==> src/rtl/instr_fetch_unit_pkg.sv <==
// Shared CPU fetch definitions: instruction size, PC alignment mask and the
// fetch queue entry layout.
// Latency: n/a (types and constants only).
// Backpressure: n/a.
package instr_fetch_unit_pkg;

  // Entry fields are sized for the widest PC/instruction the core supports.
  localparam int XLEN        = 32;
  localparam int INSTR_BYTES = 4;

  // Clears the byte-offset bits of a PC; wide enough for any ADDR_W up to 64.
  localparam logic [63:0] PC_ALIGN_MASK = ~64'(INSTR_BYTES - 1);

  typedef struct packed {
    logic [XLEN-1:0] pc;
    logic [XLEN-1:0] instr;
    logic            filled;
  } fetch_entry_t;

endpackage

==> src/rtl/instr_fetch_unit_fetch_queue.sv <==
// Circular DEPTH-entry queue of fetched {pc, instr} with separate allocate
// (tail), fill (oldest unfilled) and pop (head) pointers.
// Latency: allocate/fill visible at head the cycle after the write.
// Backpressure: caller must not allocate when full or pop an unfilled head.
// Ports:
//   clk, reset           clock, async active-high reset
//   i_flush              drop every entry and rewind all pointers
//   i_alloc/i_alloc_pc   reserve tail entry for a newly issued request
//   i_fill/i_fill_data   write returned instruction into oldest unfilled entry
//   i_pop                retire head entry
//   o_head_*             head entry contents
//   o_alloc_cnt          allocated entries (0..DEPTH)
//   o_filled_cnt         allocated entries whose instruction has returned
module instr_fetch_unit_fetch_queue
  import instr_fetch_unit_pkg::*;
#(
  parameter int DEPTH  = 4,
  parameter int ADDR_W = 32,
  parameter int DATA_W = 32
) (
  input  logic                     clk,
  input  logic                     reset,
  input  logic                     i_flush,
  input  logic                     i_alloc,
  input  logic [ADDR_W-1:0]        i_alloc_pc,
  input  logic                     i_fill,
  input  logic [DATA_W-1:0]        i_fill_data,
  input  logic                     i_pop,
  output logic                     o_head_filled,
  output logic [ADDR_W-1:0]        o_head_pc,
  output logic [DATA_W-1:0]        o_head_instr,
  output logic [$clog2(DEPTH):0]   o_alloc_cnt,
  output logic [$clog2(DEPTH):0]   o_filled_cnt
);

  localparam int PTR_W = $clog2(DEPTH);
  localparam int CNT_W = PTR_W + 1;

  fetch_entry_t     r_mem [DEPTH];
  logic [PTR_W-1:0] r_head;
  logic [PTR_W-1:0] r_tail;
  logic [PTR_W-1:0] r_fill;
  logic [CNT_W-1:0] r_alloc_cnt;
  logic [CNT_W-1:0] r_filled_cnt;

  // Alloc, fill and pop never target the same entry in one cycle: tail is
  // unallocated, fill is allocated-but-empty, head is filled.
  always_ff @(posedge clk or posedge reset) begin
    if (reset) begin
      r_head       <= '0;
      r_tail       <= '0;
      r_fill       <= '0;
      r_alloc_cnt  <= '0;
      r_filled_cnt <= '0;
      for (int i = 0; i < DEPTH; i++) begin
        r_mem[i] <= '0;
      end
    end else if (i_flush) begin
      r_head       <= '0;
      r_tail       <= '0;
      r_fill       <= '0;
      r_alloc_cnt  <= '0;
      r_filled_cnt <= '0;
      for (int i = 0; i < DEPTH; i++) begin
        r_mem[i].filled <= 1'b0;
      end
    end else begin
      if (i_alloc) begin
        r_mem[r_tail].pc     <= XLEN'(i_alloc_pc);
        r_mem[r_tail].filled <= 1'b0;
        r_tail               <= r_tail + 1'b1;
      end
      // Responses return in request order, so the oldest unfilled entry is
      // always the one this response belongs to.
      if (i_fill) begin
        r_mem[r_fill].instr  <= XLEN'(i_fill_data);
        r_mem[r_fill].filled <= 1'b1;
        r_fill               <= r_fill + 1'b1;
      end
      if (i_pop) begin
        r_mem[r_head].filled <= 1'b0;
        r_head               <= r_head + 1'b1;
      end
      r_alloc_cnt  <= r_alloc_cnt + CNT_W'(i_alloc) - CNT_W'(i_pop);
      r_filled_cnt <= r_filled_cnt + CNT_W'(i_fill) - CNT_W'(i_pop);
    end
  end

  assign o_head_filled = r_mem[r_head].filled;
  assign o_head_pc     = ADDR_W'(r_mem[r_head].pc);
  assign o_head_instr  = DATA_W'(r_mem[r_head].instr);
  assign o_alloc_cnt   = r_alloc_cnt;
  assign o_filled_cnt  = r_filled_cnt;

endmodule

==> src/rtl/instr_fetch_unit.sv <==
// Fetch stage: steers the PC register, issues in-order imem requests and
// queues returned instructions for decode.
// Latency: request accepted in cycle N -> earliest decode valid in N+2.
// Backpressure: decode stall fills the queue; full queue gates requests and
//   holds the PC. Redirect flushes; orphan responses are counted and dropped.
// Ports:
//   clk, reset                 clock, async active-high reset
//   pc / pc_next               PC register output / next-value input
//   redirect_valid/_pc         taken branch/jump; flush and restart
//   imem_req_valid/_ready/addr request channel (addr = pc)
//   imem_rsp_valid/_data       in-order response channel, never stalled
//   out_valid/_ready           decode handshake
//   out_instr/_pc/_pc_plus4    head instruction, its PC and PC+4
module instr_fetch_unit
  import instr_fetch_unit_pkg::*;
#(
  parameter int DEPTH  = 4,
  parameter int ADDR_W = 32,
  parameter int DATA_W = 32
) (
  input  logic              clk,
  input  logic              reset,
  input  logic [ADDR_W-1:0] pc,
  output logic [ADDR_W-1:0] pc_next,
  input  logic              redirect_valid,
  input  logic [ADDR_W-1:0] redirect_pc,
  output logic              imem_req_valid,
  input  logic              imem_req_ready,
  output logic [ADDR_W-1:0] imem_addr,
  input  logic              imem_rsp_valid,
  input  logic [DATA_W-1:0] imem_rsp_data,
  output logic              out_valid,
  input  logic              out_ready,
  output logic [DATA_W-1:0] out_instr,
  output logic [ADDR_W-1:0] out_pc,
  output logic [ADDR_W-1:0] out_pc_plus4
);

  localparam int CNT_W = $clog2(DEPTH) + 1;

  logic             w_accept;
  logic             w_fill;
  logic             w_pop;
  logic             w_kill_active;
  logic             w_head_filled;
  logic [CNT_W-1:0] w_alloc_cnt;
  logic [CNT_W-1:0] w_filled_cnt;
  logic [CNT_W-1:0] r_kill_cnt;

  assign w_kill_active  = (r_kill_cnt != '0);
  assign imem_req_valid = ~reset & ~redirect_valid & (w_alloc_cnt < CNT_W'(DEPTH));
  assign imem_addr      = pc;
  assign w_accept       = imem_req_valid & imem_req_ready;
  // A response in the redirect cycle is never written; it is accounted for
  // in the kill count instead.
  assign w_fill         = imem_rsp_valid & ~w_kill_active & ~redirect_valid;
  assign out_valid      = w_head_filled & ~redirect_valid;
  assign w_pop          = out_valid & out_ready;
  assign out_pc_plus4   = out_pc + ADDR_W'(INSTR_BYTES);

  // The PC register has no enable: holding means feeding pc back.
  always_comb begin
    pc_next = pc;
    if (reset) begin
      pc_next = '0;
    end else if (redirect_valid) begin
      pc_next = redirect_pc & ADDR_W'(PC_ALIGN_MASK);
    end else if (w_accept) begin
      pc_next = pc + ADDR_W'(INSTR_BYTES);
    end
  end

  // Kill count = responses still owed by memory for flushed requests. On a
  // flush every allocated-but-unfilled entry becomes an orphan; a response
  // arriving that same cycle is dropped and so is not owed any more, whether
  // it was an older orphan or one of the entries being flushed.
  always_ff @(posedge clk or posedge reset) begin
    if (reset) begin
      r_kill_cnt <= '0;
    end else if (redirect_valid) begin
      r_kill_cnt <= r_kill_cnt + (w_alloc_cnt - w_filled_cnt) - CNT_W'(imem_rsp_valid);
    end else if (imem_rsp_valid & w_kill_active) begin
      r_kill_cnt <= r_kill_cnt - 1'b1;
    end
  end

  instr_fetch_unit_fetch_queue #(
    .DEPTH  (DEPTH),
    .ADDR_W (ADDR_W),
    .DATA_W (DATA_W)
  ) u_queue (
    .clk           (clk),
    .reset         (reset),
    .i_flush       (redirect_valid),
    .i_alloc       (w_accept),
    .i_alloc_pc    (pc),
    .i_fill        (w_fill),
    .i_fill_data   (imem_rsp_data),
    .i_pop         (w_pop),
    .o_head_filled (w_head_filled),
    .o_head_pc     (out_pc),
    .o_head_instr  (out_instr),
    .o_alloc_cnt   (w_alloc_cnt),
    .o_filled_cnt  (w_filled_cnt)
  );

endmodule

==> config.mk <==
export PLATFORM = ihp-sg13g2
export DESIGN_NAME = instr_fetch_unit
export DESIGN_NICKNAME = d
export VERILOG_FILES = /design/src/rtl/instr_fetch_unit_pkg.sv /design/src/rtl/instr_fetch_unit_fetch_queue.sv /design/src/rtl/instr_fetch_unit.sv
export SDC_FILE = /design/constraint.sdc
export NUM_CORES = 1
export LEC_CHECK = 0
export ABC_AREA = 0
export BUFFER_PORTS_ARGS = -buffer_cell sg13g2_buf_2
export CAP_MARGIN = 10
export CORE_ASPECT_RATIO = 0.8
export CORE_MARGIN = 22
export CORE_UTILIZATION = 61
export CTS_CLUSTER_DIAMETER = 150
export DETAILED_ROUTE_END_ITERATION = 8
export HOLD_SLACK_MARGIN = 0.02
export PLACE_DENSITY_LB_ADDON = 0.1
export SETUP_SLACK_MARGIN = 0.15
export SKIP_CTS_REPAIR_TIMING = 1
export SYNTH_ARGS = -nofsm -noshare
export SYNTH_HDL_FRONTEND = slang
export SYNTH_SLANG_ARGS = --single-unit
==> constraint.sdc <==
create_clock -name clk -period 7.7 [get_ports clk]
set_input_delay 0 -clock clk [delete_from_list [all_inputs] [get_ports clk]]
set_output_delay 0 -clock clk [all_outputs]
set_load 0.005 [all_outputs]
==> results.yml, run 1 <==
outcome:
  status: "finished clean"
critical_path:
  critPathLaunchType: "flop"
  max_stage_delay_ns: 0.43
  cp_slowest_cell: "nor4_2"
  cp_max_fo: 8
  critPathCaptureType: "primary output"
  worstPathCellList: "buf_1 -> mux4_1 -> nand4_1 -> nor4_2 -> nand2b_2 -> nor4_2 -> nand4_1 -> xnor2_1 -> buf_2"
  arrival_ns: 3.14
  cp.required_ns: 7.70
  crit_family: "simple AND/OR/NAND/NOR gates"
  cp_num_buf_inv: 2
  path_class: "flop to primary output"
floorplanning:
  nWellTaps: 0
  die_w_um: 271
  rows: 47
  die-area_um2: 61400
  io_pins: 264
  core_area_um2: 40300
  die_h_um: 226
  initial_core_util_pct: 62.6
detailed_routing:
  via_count: 9507
  vias_per_cell: 6.45
  route.detailed.drc: 0
  post_drt_wl_per_cell_um: 34.4
  routed.top_layer: "Metal4"
  dr.pass1.iters: 4
  detail_route.iter0.violations: 360
  wl_metal3_um: 22900
  drtAntennaViolNets: 0
  metal4_wirelength_um: 674
  drt-metal2-wl_um: 27100
  routed_wl_um: 50600
synthesis:
  netlist-cell-type-count: 33
  yosysTopAreaCell: "dfrbpq_1"
  synth_warnings: 1
  ys_top_cells_by_area: "dfrbpq_1 (53%), mux2_1 (18%), mux4_1 (9.8%)"
  syn-num-nets: 1204
  yosysSeqAreaShare_pct: 53.3
  synth_top_area_share_pct: 53.3
  syn_area_per_cell_um2: 22.9
  ys_ff_latch: 275
  ys.flop_type: "dfrbpq_1"
  netlist_instances: 1102
  yosys-top-cells-count: "dfrbpq_1 (275), mux2_1 (247), buf_1 (124)"
  synth_most_common_cell: "dfrbpq_1"
  syn_area_um2: 25300
global_route:
  grt_max_degree: 9
  gr-total-overflow: 0
  antenna_found_initial: 0
  grt_pass1_wl_um: 75200
  grt_pass1_vias: 10126
  grt_usage_pct: 10.4
sta:
  relSlewSlack_pct: 61.6
  finalWorstSetupSlack_ns: 4.56
  fin_crit_sh_pct: 40.8
  min_period_ns: 3.14
  rsz0062_at_grt: "false"
  clock.fmax_ghz: 0.319
  fin_tns_setup_ns: 0
  drv_fanout: 0
  hold-worst-slack_ns: 0.0256
  report.final.slew_viol_count: 0
  setup_viol: 0
  fin_worst_skew_ns: 0.00788
  hold_violations: 0
  worst_slew_pin_slew_ns: 0.962
place:
  dp_hpwl_um: 38700
  io_buffers: 261
  place_area_um2: 27500
  routabilityCongestion: 0.588
  dp_slack_ns: 4.85
power:
  cellLeakagePower_nw: 869
  power_density_nw_per_um2: 147
  vdd_drop_max_mv: 1.56
clock_tree:
  cts_buffers: 44
  clock_sinks: 275
  clk_pin_slew_ns: 0.02
  root_buffer: "buf_8"
  clk_latency_ns: 0.30
  ctsHtreeMaxLevel: 3
  clock_path_buffers: 3
  cts_tree: "built"
final_layout:
  drive_above_1_share_pct: 21.5
  nFillCells: 1547
  syn2layout_area_growth_pct: 21.0
  design_area_um2: 30600
  antenna_cells: 0
  nNetsFinal: 1571
  final_core_util_pct: 75.8
hold_path:
  hp-class: "input pin to flop"
job:
  max_cap_viol_count: 0
per-stage QoR:
step,power (mW),instances
global route,4.63,1473
finish,4.49,1473
CTS,4.48,1412
floorplan,2.93,1102
detailed placement,3.21,1362
global placement,3.19,1362
metal layers:
layer	GRT usage [%]	vias to the layer above
Metal4	0	0
Metal1	-	4882
Metal5	0	-
Metal3	17.3	93
Metal2	25.2	4532
worst reg2reg max path, stage by stage, from the launching register on:
cell and delay, ns:
dfrbpq_1 0.21, nand2b_1 0.15, or2_1 0.16, nor4_1 0.74
buf_1 0.35, buf_1 0.21, buf_1 0.20, buf_1 0.26
mux2_1 0.22
report_power, final:
part / internal [mW] / switching [mW]
Clock: 0.856 / 0.422
Combinational: 0.445 / 0.295
Sequential: 2.36 / 0.110
Total: 3.66 / 0.827
state kept, by name, indices dropped and copies added, names as in the netlist:
register,count
r_kill_cnt,3
u_queue.o_alloc_cnt,3
u_queue.o_filled_cnt,3
u_queue.r_fill,2
u_queue.r_head,2
u_queue.r_mem,260
u_queue.r_tail,2
final timing paths:
check | from | endpoint | slack, ns | cells past startpoint
max | u_queue.r_head[1] | out_pc_plus4[31] | 4.56 | 9
min | imem_req_ready | u_queue.r_tail[0] | 0.03 | 4
max in group asynchronous | reset | u_queue.r_mem[259] | 6.07 | 9
min reg2reg | u_queue.r_mem[63] | u_queue.r_mem[63] | 0.29 | 2
max reg2reg | r_kill_cnt[0] | u_queue.r_mem[222] | 5.09 | 8
min in group asynchronous | reset | u_queue.r_mem[164] | 0.39 | 3
final cells by class:
cell class	instances	area, um^2	area share, %
Sequential cell	275	13500	44.1
Multi-Input combinational cell	675	10600	34.6
Timing Repair Buffer	457	4340	14.2
Clock buffer	50	2070	6.78
Inverter	16	87.1	0.285
layout by cell type (no fill, tap or decap), types with 12 or more instances in the layout:
cell type and instances:
nand4_1 22, mux4_1 65, nand3_1 25, o21ai_1 29, nor3_1 23, dfrbpq_1 275
nor2_1 68, dlygate4sd3_1 61, buf_2 261, buf_16 41, inv_1 16, xor2_1 18
nand2_1 50, and2_1 12, xnor2_1 54, a21oi_1 20, mux2_1 247, buf_1 135
cells by family after synthesis:
group / Yosys count / share of synthesized area [%]
muxes: 312 / 27.6
xor gates and xnor gates: 72 / 4.14
AOI/OAI and AO/OA: 55 / 2.05
DFF: 275 / 53.3
buffers and inverters: 152 / 4.76
and+or+nand+nor: 236 / 8.15
No activity file was read; power rests on OpenSTA's default activity.
==> run 2, diff against run 1 <==
Settings changed: CORE_UTILIZATION 61 to 51.
Clock period 7.7 ns to 2.6 ns, I/O delays scaled along.
==> run 2 against run 1 <==
- utilization down 13 points
- register-to-register slack got worse by 4.3 ns
- wire length up 1.5%
- critical path type unchanged
- critical endpoint unchanged
==> results.yml, run 2 (synthesis gave the netlist of run 1 again) <==
outcome:
  status: "finished clean"
critical_path:
  arrival_ns: 2.24
  path_class: "flop to primary output"
  cp_max_fo: 8
  cp.required_ns: 2.60
  critPathCaptureType: "primary output"
  critPathLaunchType: "flop"
power:
  power_frac_comb_pct: 16.6
  p_switching_mw: 2.42
  power_density_nw_per_um2: 431
  cellLeakagePower_nw: 1380
  fin_total_pwr_mw: 13.3
  internal_power_mw: 10.8
  vdd_drop_max_mv: 11.5
  p_seq_share_pct: 55.0
  p_clk_share_pct: 28.4
  sw_frac_of_total_pct: 18.3
clock_tree:
  ctsHtreeMaxLevel: 3
  clk_latency_ns: 0.30
  cts_buffers: 44
  root_buffer: "buf_8"
  clock_sinks: 275
  cts_tree: "built"
  clock_path_buffers: 3
  clk_pin_slew_ns: 0.03
sta:
  rsz0062_at_grt: "false"
  fin_crit_sh_pct: 86.0
  min_period_ns: 2.24
  fin_tns_setup_ns: 0
  worst_slew_pin_slew_ns: 0.606
  hold_violations: 0
  report.final.slew_viol_count: 0
  relSlewSlack_pct: 75.8
  hold-worst-slack_ns: 0.0294
  drv_fanout: 0
  setup_viol: 0
  clock.fmax_ghz: 0.447
  fin_worst_skew_ns: 0.0113
global_route:
  grt_max_degree: 9
  grt_usage_pct: 9.23
  antenna_found_initial: 0
  gr-total-overflow: 0
  grt_pass1_wl_um: 76400
  grt_pass1_vias: 10292
detailed_routing:
  drtAntennaViolNets: 0
  post_drt_wl_per_cell_um: 34.5
  route.detailed.drc: 0
  via_count: 9514
  routed_wl_um: 51400
  detail_route.iter0.violations: 498
  dr.pass1.iters: 4
  vias_per_cell: 6.38
floorplanning:
  nWellTaps: 0
  die-area_um2: 71200
  io_pins: 264
  initial_core_util_pct: 51.7
  core_area_um2: 48900
  rows: 52
  die_w_um: 293
  die_h_um: 243
final_layout:
  syn2layout_area_growth_pct: 21.8
  antenna_cells: 0
  largest_reg_flops: 260
  layout_common_cells: "buf_2 (276), dfrbpq_1 (274), mux2_1 (247)"
  layout_commonest_cell: "buf_2"
  regMostFlops: "u_queue.r_mem"
  nNetsFinal: 1590
  drive_above_1_share_pct: 22.7
place:
  routabilityCongestion: 0.559
  dp_hpwl_um: 39800
  io_buffers: 261
hold_path:
  hp-class: "input pin to flop"
job:
  max_cap_viol_count: 0
## run 2: cell count changes in the layout (fill, tap and decap cells not counted)
| cell | delta |
|---|---|
| dlygate4sd3_1 | -1 |
| buf_8 | +1 |
| dfrbpq_1 | -1 |
| buf_1 | -1 |
| buf_2 | +15 |
| inv_1 | -1 |
| dfrbpq_2 | +1 |
| inv_4 | +1 |
| buf_4 | +5 |
## run 2: layout make-up
class	count	area (um^2)
Multi-Input combinational cell	675	10600
Fill cell	2272	18100
Inverter	16	92.5
Clock buffer	50	2070
Timing Repair Buffer	476	4550
Sequential cell	275	13500
## run 2: metrics by stage
step                setup slack, ns  cell area, um^2  std cells  util [%]
floorplan                     0.996            25300       1102         -
global placement              0.382            27600       1374      56.5
detailed placement            0.323            27600       1374      56.5
CTS                         -0.0280            29700       1424      60.7
global route                  0.155            30800       1492      63.0
finish                        0.365            30800       1492      63.0
## run 2: power groups by stage
| stage | Sequential, mW | Combinational (mW) | Clock [mW] |
|---|---|---|---|
| final | 7.29 | 2.20 | 3.77 |
| after global routing | 7.37 | 2.41 | 3.94 |
| after CTS | 7.30 | 2.17 | 3.81 |
| after detailed placement | 7.35 | 2.15 | 0 |
| after global placement | 7.33 | 2.13 | 0 |
| after floorplan | 7.23 | 1.38 | 0 |
## run 2: worst paths after layout
path	startpoint	endpoint	slack, ns	cells past startpoint
setup / recovery	u_queue.r_head[0]	out_pc_plus4[31]	0.36	12
hold / removal	imem_req_ready	u_queue.r_tail[0]	0.03	4
setup reg to reg	r_kill_cnt[0]	u_queue.r_mem[88]	0.77	5
hold reg to reg	u_queue.r_mem[54]	u_queue.r_mem[54]	0.28	2
max in group asynchronous	reset	u_queue.r_mem[108]	1.63	6
min in group asynchronous	reset	u_queue.r_mem[49]	0.15	3
## run 2: routing by layer
layer	track usage, %	vias to the layer above	wire length [um]
Metal2	21.5	4501	26800
Metal3	16.0	86	24000
Metal5	0	-	57
Metal4	0.0430	4	567
Metal1	-	4923	-
## run 2: worst max-delay path: stages (launching register included)
cell,delay [ns]
dfrbpq_1,0.29
buf_2,0.20
mux4_1,0.20
nand4_1,0.14
buf_4,0.11
nor4_2,0.13
buf_2,0.14
nand2b_2,0.10
nor4_2,0.13
buf_2,0.14
nand4_1,0.14
xnor2_1,0.12
buf_2,0.09
